### src/rtl/button_gesture_pkg.sv
// Shared types and default timing constants for the button gesture classifier.
// Timing constants are counted in divider ticks, not in clk cycles.
package button_gesture_pkg;

    typedef enum logic [2:0] {
        ST_IDLE   = 3'd0,
        ST_PRESS1 = 3'd1,
        ST_LONG   = 3'd2,
        ST_WAIT2  = 3'd3,
        ST_PRESS2 = 3'd4
    } state_e;

    typedef enum logic [2:0] {
        EV_NONE   = 3'd0,
        EV_SHORT  = 3'd1,
        EV_DOUBLE = 3'd2,
        EV_LONG   = 3'd3,
        EV_REPEAT = 3'd4
    } event_e;

    localparam int DEF_LONG_TICKS   = 64;
    localparam int DEF_DOUBLE_TICKS = 16;
    localparam int DEF_REPEAT_TICKS = 8;
    localparam int DEF_CW           = 8;

endpackage

### src/rtl/button_gesture_if.sv
// Button input / gesture event bundle. The master drives the button level and
// the divider bit; the slave (the classifier) drives the event pulses and busy.
interface button_gesture_if;

    logic btn_i;
    logic sclk_i;
    logic short_press_o;
    logic double_press_o;
    logic long_press_o;
    logic repeat_o;
    logic busy_o;

    modport master (
        output btn_i,
        output sclk_i,
        input  short_press_o,
        input  double_press_o,
        input  long_press_o,
        input  repeat_o,
        input  busy_o
    );

    modport slave (
        input  btn_i,
        input  sclk_i,
        output short_press_o,
        output double_press_o,
        output long_press_o,
        output repeat_o,
        output busy_o
    );

endinterface

### src/rtl/button_gesture_tick_edge.sv
// Rising-edge strobe for a clk-synchronous level. The history register resets
// to 1 so a level already high during reset produces no strobe afterwards.
module button_gesture_tick_edge (
    input  logic clk,
    input  logic rst,
    input  logic level_i,
    output logic strobe_o
);

    logic level_q;

    // Previous-cycle copy of the level.
    always_ff @(posedge clk) begin
        if (rst) begin
            level_q <= 1'b1;
        end else begin
            level_q <= level_i;
        end
    end

    assign strobe_o = level_i & ~level_q;

endmodule

### src/rtl/button_gesture.sv
// Classifies a debounced button level into short, double, long and repeat
// events, timing every gesture window in divider ticks.
module button_gesture
    import button_gesture_pkg::*;
#(
    parameter int LONG_TICKS   = DEF_LONG_TICKS,
    parameter int DOUBLE_TICKS = DEF_DOUBLE_TICKS,
    parameter int REPEAT_TICKS = DEF_REPEAT_TICKS,
    parameter int CW           = DEF_CW
) (
    input  logic             clk,
    input  logic             rst,
    button_gesture_if.slave  bus
);

    localparam logic [CW-1:0] LONG_LAST   = CW'(LONG_TICKS - 1);
    localparam logic [CW-1:0] DOUBLE_LAST = CW'(DOUBLE_TICKS - 1);
    localparam logic [CW-1:0] REPEAT_LAST = CW'(REPEAT_TICKS - 1);
    localparam logic [CW-1:0] CNT_ONE     = CW'(1);
    localparam logic [CW-1:0] CNT_ZERO    = CW'(0);

    logic          tick_s;
    logic          rise_s;
    state_e        state_q;
    state_e        state_d;
    logic [CW-1:0] cnt_q;
    logic [CW-1:0] cnt_d;
    event_e        ev_d;
    logic          short_q;
    logic          double_q;
    logic          long_q;
    logic          repeat_q;
    logic          busy_q;

    button_gesture_tick_edge u_sclk_edge (
        .clk      (clk),
        .rst      (rst),
        .level_i  (bus.sclk_i),
        .strobe_o (tick_s)
    );

    button_gesture_tick_edge u_btn_edge (
        .clk      (clk),
        .rst      (rst),
        .level_i  (bus.btn_i),
        .strobe_o (rise_s)
    );

    // Next state, tick counter and event selection; a btn change beats a tick.
    always_comb begin
        state_d = state_q;
        cnt_d   = cnt_q;
        ev_d    = EV_NONE;
        case (state_q)
            ST_IDLE: begin
                if (rise_s) begin
                    state_d = ST_PRESS1;
                end else begin
                    state_d = ST_IDLE;
                end
            end
            ST_PRESS1: begin
                if (!bus.btn_i) begin
                    state_d = ST_WAIT2;
                end else if (tick_s) begin
                    if (cnt_q == LONG_LAST) begin
                        ev_d    = EV_LONG;
                        state_d = ST_LONG;
                    end else begin
                        cnt_d = cnt_q + CNT_ONE;
                    end
                end else begin
                    cnt_d = cnt_q;
                end
            end
            ST_LONG: begin
                if (!bus.btn_i) begin
                    state_d = ST_IDLE;
                end else if (tick_s) begin
                    if (cnt_q == REPEAT_LAST) begin
                        ev_d  = EV_REPEAT;
                        cnt_d = CNT_ZERO;
                    end else begin
                        cnt_d = cnt_q + CNT_ONE;
                    end
                end else begin
                    cnt_d = cnt_q;
                end
            end
            ST_WAIT2: begin
                if (bus.btn_i) begin
                    state_d = ST_PRESS2;
                end else if (tick_s) begin
                    if (cnt_q == DOUBLE_LAST) begin
                        ev_d    = EV_SHORT;
                        state_d = ST_IDLE;
                    end else begin
                        cnt_d = cnt_q + CNT_ONE;
                    end
                end else begin
                    cnt_d = cnt_q;
                end
            end
            ST_PRESS2: begin
                if (!bus.btn_i) begin
                    ev_d    = EV_DOUBLE;
                    state_d = ST_IDLE;
                end else begin
                    state_d = ST_PRESS2;
                end
            end
            default: begin
                state_d = ST_IDLE;
                cnt_d   = CNT_ZERO;
            end
        endcase
        if (state_d != state_q) begin
            cnt_d = CNT_ZERO;
        end else begin
            cnt_d = cnt_d;
        end
    end

    // State, counter and registered event/busy outputs.
    always_ff @(posedge clk) begin
        if (rst) begin
            state_q  <= ST_IDLE;
            cnt_q    <= CNT_ZERO;
            short_q  <= 1'b0;
            double_q <= 1'b0;
            long_q   <= 1'b0;
            repeat_q <= 1'b0;
            busy_q   <= 1'b0;
        end else begin
            state_q  <= state_d;
            cnt_q    <= cnt_d;
            short_q  <= (ev_d == EV_SHORT);
            double_q <= (ev_d == EV_DOUBLE);
            long_q   <= (ev_d == EV_LONG);
            repeat_q <= (ev_d == EV_REPEAT);
            busy_q   <= (state_d != ST_IDLE);
        end
    end

    assign bus.short_press_o  = short_q;
    assign bus.double_press_o = double_q;
    assign bus.long_press_o   = long_q;
    assign bus.repeat_o       = repeat_q;
    assign bus.busy_o         = busy_q;

endmodule

### src/flat_wrapper.sv
// flat-port wrapper written by rule: the top's interface ports become plain ports
module button_gesture_flat import button_gesture_pkg::*;
#(
    parameter int LONG_TICKS   = DEF_LONG_TICKS,
    parameter int DOUBLE_TICKS = DEF_DOUBLE_TICKS,
    parameter int REPEAT_TICKS = DEF_REPEAT_TICKS,
    parameter int CW           = DEF_CW
)
  (clk, rst, bus_btn_i, bus_sclk_i, bus_short_press_o, bus_double_press_o, bus_long_press_o, bus_repeat_o, bus_busy_o);
  button_gesture_if bus_i ();
  input  logic clk;
  input  logic rst;
  input wire logic [$bits(bus_i.btn_i)-1:0] bus_btn_i;
  input wire logic [$bits(bus_i.sclk_i)-1:0] bus_sclk_i;
  output wire logic [$bits(bus_i.short_press_o)-1:0] bus_short_press_o;
  output wire logic [$bits(bus_i.double_press_o)-1:0] bus_double_press_o;
  output wire logic [$bits(bus_i.long_press_o)-1:0] bus_long_press_o;
  output wire logic [$bits(bus_i.repeat_o)-1:0] bus_repeat_o;
  output wire logic [$bits(bus_i.busy_o)-1:0] bus_busy_o;
  assign bus_i.btn_i = bus_btn_i;
  assign bus_i.sclk_i = bus_sclk_i;
  assign bus_short_press_o = bus_i.short_press_o;
  assign bus_double_press_o = bus_i.double_press_o;
  assign bus_long_press_o = bus_i.long_press_o;
  assign bus_repeat_o = bus_i.repeat_o;
  assign bus_busy_o = bus_i.busy_o;
  button_gesture #(.LONG_TICKS(LONG_TICKS), .DOUBLE_TICKS(DOUBLE_TICKS), .REPEAT_TICKS(REPEAT_TICKS), .CW(CW)) u_core (.clk(clk), .rst(rst), .bus(bus_i));
endmodule
### config.mk
export PLATFORM = ihp-sg13g2
export DESIGN_NAME = button_gesture_flat
export DESIGN_NICKNAME = d
export VERILOG_FILES = /design/src/rtl/button_gesture_pkg.sv /design/src/rtl/button_gesture_if.sv /design/src/rtl/button_gesture_tick_edge.sv /design/src/rtl/button_gesture.sv /design/src/flat_wrapper.sv
export SDC_FILE = /design/constraint.sdc
export NUM_CORES = 1
export LEC_CHECK = 0
export ABC_CLOCK_PERIOD_IN_PS = 3280
export BUFFER_PORTS_ARGS = -buffer_cell sg13g2_buf_4
export CAP_MARGIN = 20
export CORE_AREA = 24 24 87 90
export DETAILED_ROUTE_END_ITERATION = 12
export DIE_AREA = 0 0 111 114
export GPL_ROUTABILITY_DRIVEN = 0
export PLACE_DENSITY_LB_ADDON = 0.08
export SLEW_MARGIN = 20
export SYNTH_ARGS = -nofsm -noshare
export SYNTH_HDL_FRONTEND = slang
export SYNTH_SLANG_ARGS = --single-unit
### constraint.sdc
create_clock -name clk -period 3.28 [get_ports clk]
set_input_delay 0.656 -clock clk [delete_from_list [all_inputs] [get_ports clk]]
set_output_delay 0.656 -clock clk [all_outputs]
set_load 0.01 [all_outputs]
Word-level counts from Yosys, hierarchy flattened
Cells that the tools add are included.

cells by class
  reductions and logical operators = 5
  bitwise gates (word level) = 5
  eq/ne operators = 20
  multiplexer cells = 31
  $add $sub $neg = 1

operators with widths
  operator                                                count
  2-to-1 mux 8 bit                                        9
  2-to-1 mux 3 bit                                        15
  one-hot mux 8 bit (4 select lines)                      1
  one-hot mux 3 bit (5 select lines)                      1
  equality test 3 x 2 -> 1 bit (second input constant)    4
  one-hot mux 3 bit (4 select lines)                      1
  inequality test 2 bit (second input constant)           5
  AND reduction 9 bit                                     1
  adder 8 x 1 -> 8 bit (second input constant)            1
  equality test 8 x 3 -> 1 bit (second input constant)    1
  equality test 8 x 4 -> 1 bit (second input constant)    1
  equality test 8 x 6 -> 1 bit (second input constant)    1
  equality test 3 x 1 -> 1 bit (second input constant)    2
  equality test 3 bit (second input constant)             2
  inequality test 2 x 1 -> 1 bit (second input constant)  3
  2-to-1 mux 2 bit                                        2
  OR reduction 2 bit                                      2
  logical NOT 3 bit                                       1
  inequality test 3 bit                                   1
  inverter 1 bit                                          3
  nonzero test 3 bit                                      1
  AND 1 bit                                               2
  2-to-1 mux 1 bit                                        2

storage, ports and cells
  flip-flop bits (word level) = 18

Longest topological paths before layout
Gate-level depths: netlist of the first run.

  depth in word-level cells = 7
  gate-level depth with buffers = 8

Cells and area by module
Synthesis of the first run repeated with hierarchy kept, for this count alone.

second synthesis, totals
  cells, all modules = 148
  area, all modules = 2246.0 um^2

by module, submodules not included
  module                    times used  area an instance (um^2)  cells an instance
  button_gesture            1           2097.2                   140
  button_gesture_tick_edge  2           74.4                     4

Worst setup path after synthesis of the first run
Ideal clock, no wire load.

  path type = input to register
  from = input port bus_btn_i
  to = register u_core.cnt_q[7]
  buffers on the path = 1
  setup time = 0.127 ns
  arrival = 1.402 ns
  cell stages on the path = 7
  path slack = 1.751 ns
  cell sequence = nand3b_1 -> a21o_1 -> a22oi_1 -> and3_1 -> buf_2 -> nand4_1 -> a21oi_1

on the way
  cells in the longest elaborated chain, start to end = 5
  elaborated cells between the ends (all ways) = 13
  classes of those cells = eq/ne (4); mux (6); bitwise (1); reduce/logical (2)

RTL lines
  element                             line                            source
  from (decl)                         flat_wrapper.sv:13              input wire logic [$bits(bus_i.btn_i)-1:0] bus_btn_i;
  AND 1 bit                           button_gesture_tick_edge.sv:21  assign strobe_o = level_i & ~level_q;
  2-to-1 mux 1 bit                    button_gesture.sv:56            if (rise_s) begin
  one-hot mux 3 bit (5 select lines)  button_gesture.sv:54            case (state_q)
  inequality test 3 bit               button_gesture.sv:117           if (state_d != state_q) begin
  OR reduction 2 bit (no line)        n/a
  to (signal assigned)                button_gesture.sv:136           cnt_q <= cnt_d;
  to (decl)                           button_gesture.sv:26            logic [CW-1:0] cnt_q;

Parallel ways exist; a longest one is shown, timed or not.
A chain may end at the register's enable or synchronous reset.

Worst setup path in the final report of the first run
  from = input port bus_btn_i
  to = register u_core.cnt_q[5]

The elaborated chain is that of the path after synthesis.

==> results of run 1 <==
-- power groups by stage --
| stage | clock network (µW) | registers, µW | logic, µW |
|---|---|---|---|
| finish | 80.8 | 298 | 28.8 |
| global route | 96.6 | 297 | 32.0 |
| CTS | 85.2 | 298 | 28.1 |
| detailed placement | 0 | 303 | 28.0 |
| global placement | 0 | 303 | 27.2 |
| floorplan | 0 | 303 | 21.0 |
-- worst max-delay path: cells and delay by family --
kind                   cells  cell delay, ns
buffers and inverters      1            0.08
AND/OR/NAND/NOR            3            0.50
AO/OA/AOI/OAI              3            0.37
-- metrics by stage --
stage | power [µW] | setup slack (ns)
5_1_grt | 426 | 1.69
3_5_place_dp | 331 | 1.58
4_1_cts | 411 | 1.78
2_1_floorplan | 324 | 1.75
6_report | 408 | 1.75
3_3_place_gp | 330 | 1.61
-- registers in the layout, indices dropped and copies added, names as in the netlist --
| register | count |
|---|---|
| u_core.bus.busy_o | 1 |
| u_core.bus.double_press_o | 1 |
| u_core.bus.long_press_o | 1 |
| u_core.bus.repeat_o | 1 |
| u_core.bus.short_press_o | 1 |
| u_core.cnt_q | 8 |
| u_core.state_q | 3 |
| u_core.u_btn_edge.level_q | 1 |
| u_core.u_sclk_edge.level_q | 1 |
-- Yosys cell counts --
cell | instances | area share
nand2b_2 | 2 | 0.015
dfrbpq_1 | 18 | 0.44
nor2b_1 | 3 | 0.014
tiehi | 1 | 0.0036
nor4_1 | 1 | 0.0055
a221oi_1 | 1 | 0.0073
a22oi_1 | 2 | 0.011
nand3b_1 | 7 | 0.045
a21oi_1 | 15 | 0.068
a21o_1 | 2 | 0.013
nor4_2 | 1 | 0.011
nand2_2 | 1 | 0.0055
nor3_1 | 3 | 0.014
nand2_1 | 8 | 0.029
and3_1 | 2 | 0.013
inv_1 | 5 | 0.014
a21oi_2 | 1 | 0.0073
nor2b_2 | 1 | 0.0064
or2_1 | 4 | 0.018
nand3_1 | 4 | 0.018
nand4_1 | 4 | 0.022
o21ai_1 | 12 | 0.055
and2_1 | 7 | 0.032
or2_2 | 1 | 0.0055
buf_8 | 2 | 0.024
buf_2 | 1 | 0.0045
nor2_1 | 12 | 0.044
buf_1 | 2 | 0.0073
nand2b_1 | 7 | 0.032
or4_1 | 1 | 0.0073
mux2_1 | 1 | 0.0091
-- path summary, 6_finish.rpt --
kind                                     start                                   end  slack, ns  cells after the start
setup reg to reg  u_core.cnt_q[2]$_SDFFE_PP0P_          u_core.cnt_q[2]$_SDFFE_PP0P_       1.86                      6
hold / removal    u_core.state_q[0]$_SDFF_PP0_  u_core.bus.double_press_o$_SDFF_PP0_       0.32                      1
setup / recovery                     bus_btn_i          u_core.cnt_q[5]$_SDFFE_PP0P_       1.75                      7
hold reg to reg   u_core.state_q[0]$_SDFF_PP0_  u_core.bus.double_press_o$_SDFF_PP0_       0.32                      1
-- layer usage --
| metal | vias up | wire (µm) | track usage |
|---|---|---|---|
| Metal5 | - | 0 | 0 |
| Metal3 | 18 | 1630 | 0.0710 |
| Metal2 | 444 | 1550 | 0.0914 |
| Metal4 | 0 | 71 | 0 |
| Metal1 | 519 | - | - |
-- area by class of cell --
cell class	count	area [µm²]	area share
Sequential cell	18	882	0.391
Multi-Input combinational cell	103	1010	0.447
Tie cell	18	131	0.0579
Clock inverter	2	10.9	0.00483
Timing Repair Buffer	13	152	0.0676
Clock buffer	5	45.4	0.0201
Inverter	5	27.2	0.0121
-- cells by family (layout without fill, tap and decap cells) --
kind of cell	Yosys count	after routing
buf+inv	10	25
other cells	1	18
flops	18	18
compound gates	33	33
mux	1	1
simple gates	69	69
==> results.sh, run 1 <==
export IMPL_status="complete, no violations"
export IMPL_endpoint_kind="register"
export IMPL_grt_pass1_vias=970
export IMPL_fin_skew_ns=0.00564
export IMPL_yosys_warnings=1
export IMPL_hold_viol=0
export IMPL_tns_ns=0
export IMPL_cts_num_sinks=18
export IMPL_antenna_found_initial=0
export IMPL_post_cts_repair_setup_buffers=0
export IMPL_grt_use_total=0.0400
export IMPL_dpl_instance_area_mm2=0.00220
export IMPL_drtIter0Drc=123
export IMPL_cts_resized=0
export IMPL_syn_area_mm2=0.00199
export IMPL_synthXorXnorAreaFrac=0
export IMPL_tritoncts="done"
export IMPL_synth_comb_area_leader="simple AND/OR/NAND/NOR gates"
export IMPL_synth_seq_cells=18
export IMPL_cts_root_buf="buf_2"
export IMPL_path_clk_slew_ns=0.06
export IMPL_worst_path_max_fanout=6
export IMPL_setup_violations=0
export IMPL_drc=0
export IMPL_htreeDepth=2
export IMPL_report_final_slew_viol_count=0
export IMPL_portBuffers=8
export IMPL_syn2layout_area_growth_pct=13.1
export IMPL_yosys_cell_types_count=31
export IMPL_tritoncts_num_buffers=5
export IMPL_synth_mux_area_frac=0.00910
export IMPL_p_int_uw=340
export IMPL_worst_slew_pin_slew_ns=0.296
export IMPL_path_cells="buf_4, nand3b_1, a21o_1, a22oi_1, and3_1, nand4_1, a21oi_1"
export IMPL_initial_core_util=0.524
export IMPL_final_instance_count_excl_fill=164
export IMPL_fin_area_mm2=0.00226
export IMPL_fin_crit_ns=1.53
export IMPL_routed_wl_um=3250
export IMPL_nFillCells=215
export IMPL_p_leak_uw=0.104
export IMPL_switching_share=0.165
export IMPL_placed_cells=157
export IMPL_cp_start_kind="input port"
export IMPL_tap_cells=0
export IMPL_worst_path_max_delay_cell="and3_1"
export IMPL_hold_class="reg -> reg"
export IMPL_synth_avg_cell_area_um2=15.1
export IMPL_ioPinCount=9
export IMPL_grt_pass1_wl_um=5620
export IMPL_rows=16
export IMPL_hold_buffers=0
export IMPL_combPwrFrac=0.071
export IMPL_worst_path_largest_cell_delay_ns=0.24
export IMPL_wl_per_cell_um=19.8
export IMPL_critPathArrivalTime_ns=1.60
export IMPL_fmax_ghz=0.653
export IMPL_synth_compound_area_frac=0.161
export IMPL_layout_common_cells="dfrbpq_1 (18), tiehi (18), a21oi_1 (15)"
export IMPL_hold_ws_ns=0.325
export IMPL_maxCapViolations=0
export IMPL_fin_crit_sh=0.467
export IMPL_ir_drop_mv=1.01
export IMPL_grt_start_max_net_pins=9
export IMPL_dieArea_mm2=0.0127
export IMPL_synthCells=132
export IMPL_viasPerCell=5.98
export IMPL_final_nets=168
export IMPL_drv_fanout=0
export IMPL_clkPwrFrac=0.198
export IMPL_drtPass1Iterations=4
export IMPL_p_switching_uw=67.2
export IMPL_clock_latency_ns=0.19
export IMPL_die_w_um=111
export IMPL_relSlewSlack=0.882
export IMPL_drt_antenna_violating_nets=0
export IMPL_rsz0062_at_grt="false"
export IMPL_ys_seq_area_frac=0.442
export IMPL_diodes=0
export IMPL_die_h_um=114
export IMPL_postLayoutCoreUtil=0.593
export IMPL_seqPwrFrac=0.731
export IMPL_required_ns=3.34
export IMPL_core_area_mm2=0.00380
export IMPL_power_density_mw_per_mm2=181
export IMPL_worstSetupPathType="in -> reg"
export IMPL_hpwl_um=2470
export IMPL_drive_above_1_share=0.122
export IMPL_gr_total_overflow=0
export IMPL_clk_path_buf_depth=2
export IMPL_via_count=981
export IMPL_synthSimpleGateAreaFrac=0.335
Note: power is estimated with default switching activity, not from simulation.
==> run 2, diff against run 1 <==
--- a/config.mk
+++ b/config.mk
@@ -5,7 +5,8 @@
 export SDC_FILE = /design/constraint.sdc
 export NUM_CORES = 1
 export LEC_CHECK = 0
-export ABC_CLOCK_PERIOD_IN_PS = 3280
+export ABC_AREA = 1
+export ABC_CLOCK_PERIOD_IN_PS = 1400
 export BUFFER_PORTS_ARGS = -buffer_cell sg13g2_buf_4
 export CAP_MARGIN = 20
 export CORE_AREA = 24 24 87 90
==> constraint.sdc (replaced) <==
create_clock -name clk -period 1.4 [get_ports clk]
set_input_delay 0.28 -clock clk [delete_from_list [all_inputs] [get_ports clk]]
set_output_delay 0.28 -clock clk [all_outputs]
set_load 0.01 [all_outputs]
==> results.sh, run 2 <==
export IMPL_status="complete, no violations"
export IMPL_synth_avg_cell_area_um2=13.9
export IMPL_clock_latency_ns=0.20
export IMPL_setup_slack_ns=0.152
export IMPL_fin_skew_ns=0.00718
export IMPL_relSlewSlack=0.877
export IMPL_core_area_mm2=0.00380
export IMPL_cp_num_buf_inv=3
export IMPL_cp_depth=10
export IMPL_required_ns=1.47
export IMPL_grt_pass1_vias=914
export IMPL_syn2layout_area_growth_pct=20.2
export IMPL_drtIter0Drc=87
export IMPL_cts_num_sinks=18
export IMPL_drtPass1Iterations=4
export IMPL_tap_cells=0
export IMPL_fin_area_mm2=0.00223
export IMPL_syn_area_mm2=0.00186
export IMPL_yosys_warnings=1
export IMPL_cp_endpoint="u_core.cnt_q[1]$_SDFFE_PP0P_"
export IMPL_endpoint_kind="register"
export IMPL_reg_top3="u_core.cnt_q (8), u_core.state_q (3)"
export IMPL_layout_common_cells="nand2_1 (27), inv_1 (18), dfrbpq_1 (18), tiehi (18), nor2_1 (15)"
export IMPL_synth_top_flop_cell="dfrbpq_1"
export IMPL_fmax_ghz=0.801
export IMPL_p_switching_uw=150
export IMPL_crit_top_cell="nor3_2"
export IMPL_synth_seq_cells=18
export IMPL_drt_antenna_violating_nets=0
export IMPL_synth_top_area_share=0.475
export IMPL_path_cells="nand3_1, buf_4, nor3_2, nand2_2, nor3_2, nor2_2, buf_8, inv_8, nand2_1, a21oi_1"
export IMPL_hpwl_um=2170
export IMPL_yosysTopAreaCell="dfrbpq_1"
export IMPL_synthTopCellsByArea="dfrbpq_1 (48%), nand2_1 (11%), nor2_1 (5.9%), a21oi_1 (5.9%), inv_1 (5.0%)"
export IMPL_path_clk_slew_ns=0.06
export IMPL_rsz0062_at_grt="false"
export IMPL_p_leak_uw=0.106
export IMPL_tns_ns=0
export IMPL_setup_violations=0
export IMPL_report_final_slew_viol_count=0
export IMPL_worst_slew_pin_slew_ns=0.307
export IMPL_worstSetupStartpoint="u_core.cnt_q[0]$_SDFFE_PP0P_"
export IMPL_viasPerCell=5.28
export IMPL_multi_input_area_um2=867
export IMPL_register_area_um2=882
export IMPL_yosysMostFrequentCell="nand2_1"
export IMPL_synthCells=134
export IMPL_grt_start_max_net_pins=9
export IMPL_maxCapViolations=0
export IMPL_rows=16
export IMPL_initial_core_util=0.488
export IMPL_drc=0
export IMPL_die_w_um=111
export IMPL_tritoncts="done"
export IMPL_metal3WireLength_um=1260
export IMPL_die_h_um=114
export IMPL_r2r_end="u_core.cnt_q[1]$_SDFFE_PP0P_"
export IMPL_largest_reg_flops=8
export IMPL_antenna_found_initial=0
export IMPL_yosys_cell_types_count=21
export IMPL_clk_path_buf_depth=2
export IMPL_via_count=909
export IMPL_dieArea_mm2=0.0127
export IMPL_dpl_instance_area_mm2=0.00211
export IMPL_cts_root_buf="buf_2"
export IMPL_synth_commonest_cells="nand2_1 (27), dfrbpq_1 (18), inv_1 (17)"
export IMPL_hold_viol=0
export IMPL_grt_pass1_wl_um=4840
export IMPL_final_common_cell="nand2_1"
export IMPL_p_int_uw=790
export IMPL_wl_metal4_um=69
export IMPL_portBuffers=8
export IMPL_power_density_mw_per_mm2=421
export IMPL_diodes=0
export IMPL_gr_total_overflow=0
export IMPL_routed_wl_um=2780
export IMPL_reg2reg_from="u_core.cnt_q[0]$_SDFFE_PP0P_"
export IMPL_fin_crit_sh=0.892
export IMPL_final_nets=176
export IMPL_nFillCells=214
export IMPL_r2r_slack_ns=0.15
export IMPL_metal2_length_um=1460
export IMPL_worst_path_largest_cell_delay_ns=0.24
export IMPL_worst_path_max_delay_cell="dfrbpq_1"
export IMPL_critPathTopFamily="simple AND/OR/NAND/NOR gates"
export IMPL_ys_seq_area_frac=0.475
export IMPL_reg2reg_depth=10
export IMPL_critPathArrivalTime_ns=1.31
export IMPL_fin_crit_ns=1.25
export IMPL_clkPwrFrac=0.200
export IMPL_combPwrFrac=0.059
export IMPL_drv_fanout=0
export IMPL_hold_class="in -> reg"
export IMPL_seqPwrFrac=0.741
export IMPL_worst_path_max_fanout=8
export IMPL_largest_register="u_core.cnt_q"
export IMPL_ir_drop_mv=8.87
export IMPL_ioPinCount=9
export IMPL_switching_share=0.160
export IMPL_drive_above_1_share=0.145
export IMPL_tritoncts_num_buffers=5
export IMPL_pre_cts_slack_ns=0.00982
export IMPL_grt_use_total=0.0357
export IMPL_wl_per_cell_um=16.2
export IMPL_htreeDepth=2
export IMPL_worstSetupPathType="reg -> reg"
export IMPL_cp_start_kind="register"
[run 2: changes by cell type after synthesis, sizes merged, moves of 6 or more]
cell	change
inv	+13
nand2	+20
o21ai	-8
nand3	+6
and2	-7
[run 2: power groups by stage]
stage | sequential (µW) | clock [µW] | combinational, µW
3_5_place_dp | 708 | 0 | 50.3
5_1_grt | 695 | 223 | 63.0
4_1_cts | 696 | 198 | 50.3
6_report | 696 | 188 | 55.9
2_1_floorplan | 707 | 0 | 32.9
3_3_place_gp | 708 | 0 | 49.9
[run 2: cells by family after synthesis]
family,count (synthesis),share of synthesized area
DFF,18,0.475
buffers and inverters,18,0.0596
and+or+nand+nor,78,0.362
xor gates and xnor gates,2,0.0156
AOI/OAI and AO/OA,17,0.0840
other,1,0.00391
[run 2: layout make-up]
class | instances | share of cell area
flip-flops and latches | 18 | 0.395
tie cells | 18 | 0.0585
multi-input cells | 97 | 0.389
repair buffers | 14 | 0.0821
clock buffers | 5 | 0.0203
clock inverters | 2 | 0.00488
inverters | 18 | 0.0504
[run 2: worst min-delay path by stage]
stage	from	to	slack (ns)	depth (start not counted)
floorplan	u_core.cnt_q[3]$_SDFFE_PP0P_	u_core.bus.repeat_o$_SDFF_PP0_	0.27	1
global placement	u_core.cnt_q[3]$_SDFFE_PP0P_	u_core.bus.repeat_o$_SDFF_PP0_	0.30	1
detailed placement	u_core.cnt_q[3]$_SDFFE_PP0P_	u_core.bus.repeat_o$_SDFF_PP0_	0.30	1
CTS	rst	u_core.state_q[1]$_SDFF_PP0_	0.22	2
global route	rst	u_core.state_q[2]$_SDFF_PP0_	0.20	2
finish	rst	u_core.state_q[1]$_SDFF_PP0_	0.23	2
[run 2: routing by layer]
layer	track usage	vias to the layer above	part of all wire
Metal1	-	505	-
Metal2	0.0902	394	0.52
Metal4	0	0	0.025
Metal5	0	-	0
Metal3	0.0568	10	0.45
[run 2: repair_timing]
item                       CTS  global route
hold buffers                 0             0
setup endpoints to repair    0             9
gates resized for setup      0             3
setup buffers                0             4
[run 2: per-stage QoR]
stage                     total power (µW)  cells   util  hold WS [ns]
after global routing                   981    172  0.587         0.201
final                                  940    172  0.587         0.229
after detailed placement               758    161  0.555         0.305
after global placement                 757    161  0.555         0.299
after floorplan                        740    151      -         0.268
after CTS                              944    168  0.570         0.217
[run 2: worst register-to-register path: cells and delay by family, from the launching register on]
kind | cells | stage delay [ns]
AND/OR/NAND/NOR | 6 | 0.60
flip-flops | 1 | 0.24
buffers and inverters | 3 | 0.22
AO/OA/AOI/OAI | 1 | 0.07
==> run 3, diff against run 2 <==
--- a/config.mk
+++ b/config.mk
@@ -7,11 +7,10 @@
 export LEC_CHECK = 0
 export ABC_AREA = 1
 export ABC_CLOCK_PERIOD_IN_PS = 1400
-export BUFFER_PORTS_ARGS = -buffer_cell sg13g2_buf_4
-export CAP_MARGIN = 20
-export CORE_AREA = 24 24 87 90
+export CORE_AREA = 22 22 85 88
 export DETAILED_ROUTE_END_ITERATION = 12
-export DIE_AREA = 0 0 111 114
+export DIE_AREA = 0 0 107 110
+export DONT_BUFFER_PORTS = 1
 export GPL_ROUTABILITY_DRIVEN = 0
 export PLACE_DENSITY_LB_ADDON = 0.08
 export SLEW_MARGIN = 20
==> results.sh, run 3 (synthesis gave the netlist of run 2 again) <==
export IMPL_status="complete, no violations"
export IMPL_dieArea_mm2=0.0118
export IMPL_drv_fanout=0
export IMPL_die_h_um=110
export IMPL_required_ns=1.47
export IMPL_ioPinCount=9
export IMPL_drt_antenna_violating_nets=0
export IMPL_pre_cts_slack_ns=0.0628
export IMPL_grt_start_max_net_pins=9
export IMPL_rsz0062_at_grt="false"
export IMPL_grt_pass1_wl_um=4780
export IMPL_gr_total_overflow=0
export IMPL_nFillCells=241
export IMPL_die_w_um=107
export IMPL_tns_ns=0
export IMPL_clk_path_buf_depth=2
export IMPL_largest_reg_flops=8
export IMPL_worst_path_max_delay_cell="dfrbpq_1"
export IMPL_drtIter0Drc=92
export IMPL_setup_slack_ns=0.122
export IMPL_path_cells="inv_1, nand2_1, nor2_1, nand2_1, nand2_1, nor2_1, nand2_1, nor2_2, buf_2, nand3b_1, a21oi_1"
export IMPL_endpoint_kind="register"
export IMPL_fin_crit_sh=0.913
export IMPL_relSlewSlack=0.872
export IMPL_drtPass1Iterations=4
export IMPL_largest_register="u_core.cnt_q"
export IMPL_fmax_ghz=0.783
export IMPL_final_nets=170
export IMPL_fin_crit_ns=1.28
export IMPL_setup_violations=0
export IMPL_drc=0
export IMPL_cts_num_sinks=18
export IMPL_crit_top_cell="nand2_1"
export IMPL_report_final_slew_viol_count=0
export IMPL_drive_above_1_share=0.0843
export IMPL_reg_top3="u_core.cnt_q (8), u_core.state_q (3)"
export IMPL_grt_use_total=0.0377
export IMPL_core_area_mm2=0.00404
export IMPL_routed_wl_um=2980
export IMPL_initial_core_util=0.459
export IMPL_cp_start_kind="register"
export IMPL_critPathArrivalTime_ns=1.34
export IMPL_worstSetupPathType="reg -> reg"
export IMPL_power_density_mw_per_mm2=443
export IMPL_maxCapViolations=0
export IMPL_final_common_cell="nand2_1"
export IMPL_antenna_found_initial=0
export IMPL_htreeDepth=2
export IMPL_syn2layout_area_growth_pct=13.3
export IMPL_via_count=908
export IMPL_portBuffers=0
export IMPL_tritoncts="done"
export IMPL_worst_path_max_fanout=5
export IMPL_hpwl_um=2200
export IMPL_ir_drop_mv=3.95
export IMPL_hold_ws_ns=0.132
export IMPL_layout_common_cells="nand2_1 (27), inv_1 (19), dfrbpq_1 (18), tiehi (18), nor2_1 (15)"
export IMPL_hold_class="in -> reg"
export IMPL_fin_skew_ns=0.0135
export IMPL_clock_latency_ns=0.19
export IMPL_cp_num_buf_inv=2
export IMPL_tap_cells=0
export IMPL_wl_per_cell_um=18.0
export IMPL_p_leak_uw=0.125
export IMPL_cts_root_buf="buf_2"
export IMPL_tritoncts_num_buffers=5
export IMPL_hold_viol=0
export IMPL_worst_slew_pin_slew_ns=0.320
export IMPL_viasPerCell=5.47
export IMPL_path_clk_slew_ns=0.06
export IMPL_diodes=0
export IMPL_rows=17
export IMPL_critPathTopFamily="simple AND/OR/NAND/NOR gates"
export IMPL_grt_pass1_vias=865
export IMPL_worst_path_largest_cell_delay_ns=0.22
## run 3: changes by cell type in the layout (fill, tap and decap cells not counted)
cell     previous run  this run
buf_1               4         7
buf_2               5         6
buf_4               9         0
buf_8               1         0
inv_1              18        19
inv_2               1         0
nor2b_1             3         4
nor2b_2             1         0
## run 3: what timing repair did
| item | 4_1_cts | 5_1_grt |
|---|---|---|
| hold buffers | 0 | 0 |
| endpoints found under the setup margin | 0 | 5 |
| setup buffers | 0 | 4 |
| resized for setup | 0 | 1 |
## run 3: routing by layer
| layer | vias to the layer above | track usage | wire (µm) |
|---|---|---|---|
| Metal1 | 492 | - | - |
| Metal2 | 402 | 0.0931 | 1650 |
| Metal3 | 14 | 0.0611 | 1280 |
| Metal4 | 0 | 0 | 49 |
| Metal5 | - | 0 | 0 |
## run 3: final timing paths
check	start	endpoint	slack [ns]	depth (start not counted)
setup / recovery	u_core.state_q[2]$_SDFF_PP0_	u_core.cnt_q[0]$_SDFFE_PP0P_	0.12	11
hold / removal	rst	u_core.state_q[2]$_SDFF_PP0_	0.13	1
setup reg to reg	u_core.state_q[2]$_SDFF_PP0_	u_core.cnt_q[0]$_SDFFE_PP0P_	0.12	11
hold reg to reg	u_core.cnt_q[3]$_SDFFE_PP0P_	u_core.bus.repeat_o$_SDFF_PP0_	0.32	1
## run 3: cell type report
class | count | area, µm² | area share
clock buffers | 5 | 45.4 | 0.0216
clock inverters | 2 | 10.9 | 0.00518
inverters | 18 | 111 | 0.0526
multi-input cells | 97 | 864 | 0.411
flip-flops and latches | 18 | 882 | 0.419
tie cells | 18 | 131 | 0.0621
repair buffers | 8 | 59.9 | 0.0285
## run 3: where the power goes
part	total (µW)	switching, µW	internal (µW)
combinational	45.0	32.2	12.8
sequential	697	2.86	694
clock	191	115	75.3
## run 3: through the flow
stage | total power, µW | utilization | area (µm²) | std cells
global route | 963 | 0.520 | 2100 | 166
detailed placement | 750 | 0.497 | 2010 | 155
CTS | 936 | 0.511 | 2060 | 162
floorplan | 740 | - | 1980 | 151
finish | 932 | 0.520 | 2100 | 166
global placement | 750 | 0.497 | 2010 | 155
## run 3: worst register-to-register path: stages, from the launching register on
cell	delay, ns
dfrbpq_1	0.22
inv_1	0.09
nand2_1	0.08
nor2_1	0.06
nand2_1	0.05
nand2_1	0.05
nor2_1	0.07
nand2_1	0.07
nor2_2	0.16
buf_2	0.13
nand3b_1	0.08
a21oi_1	0.08
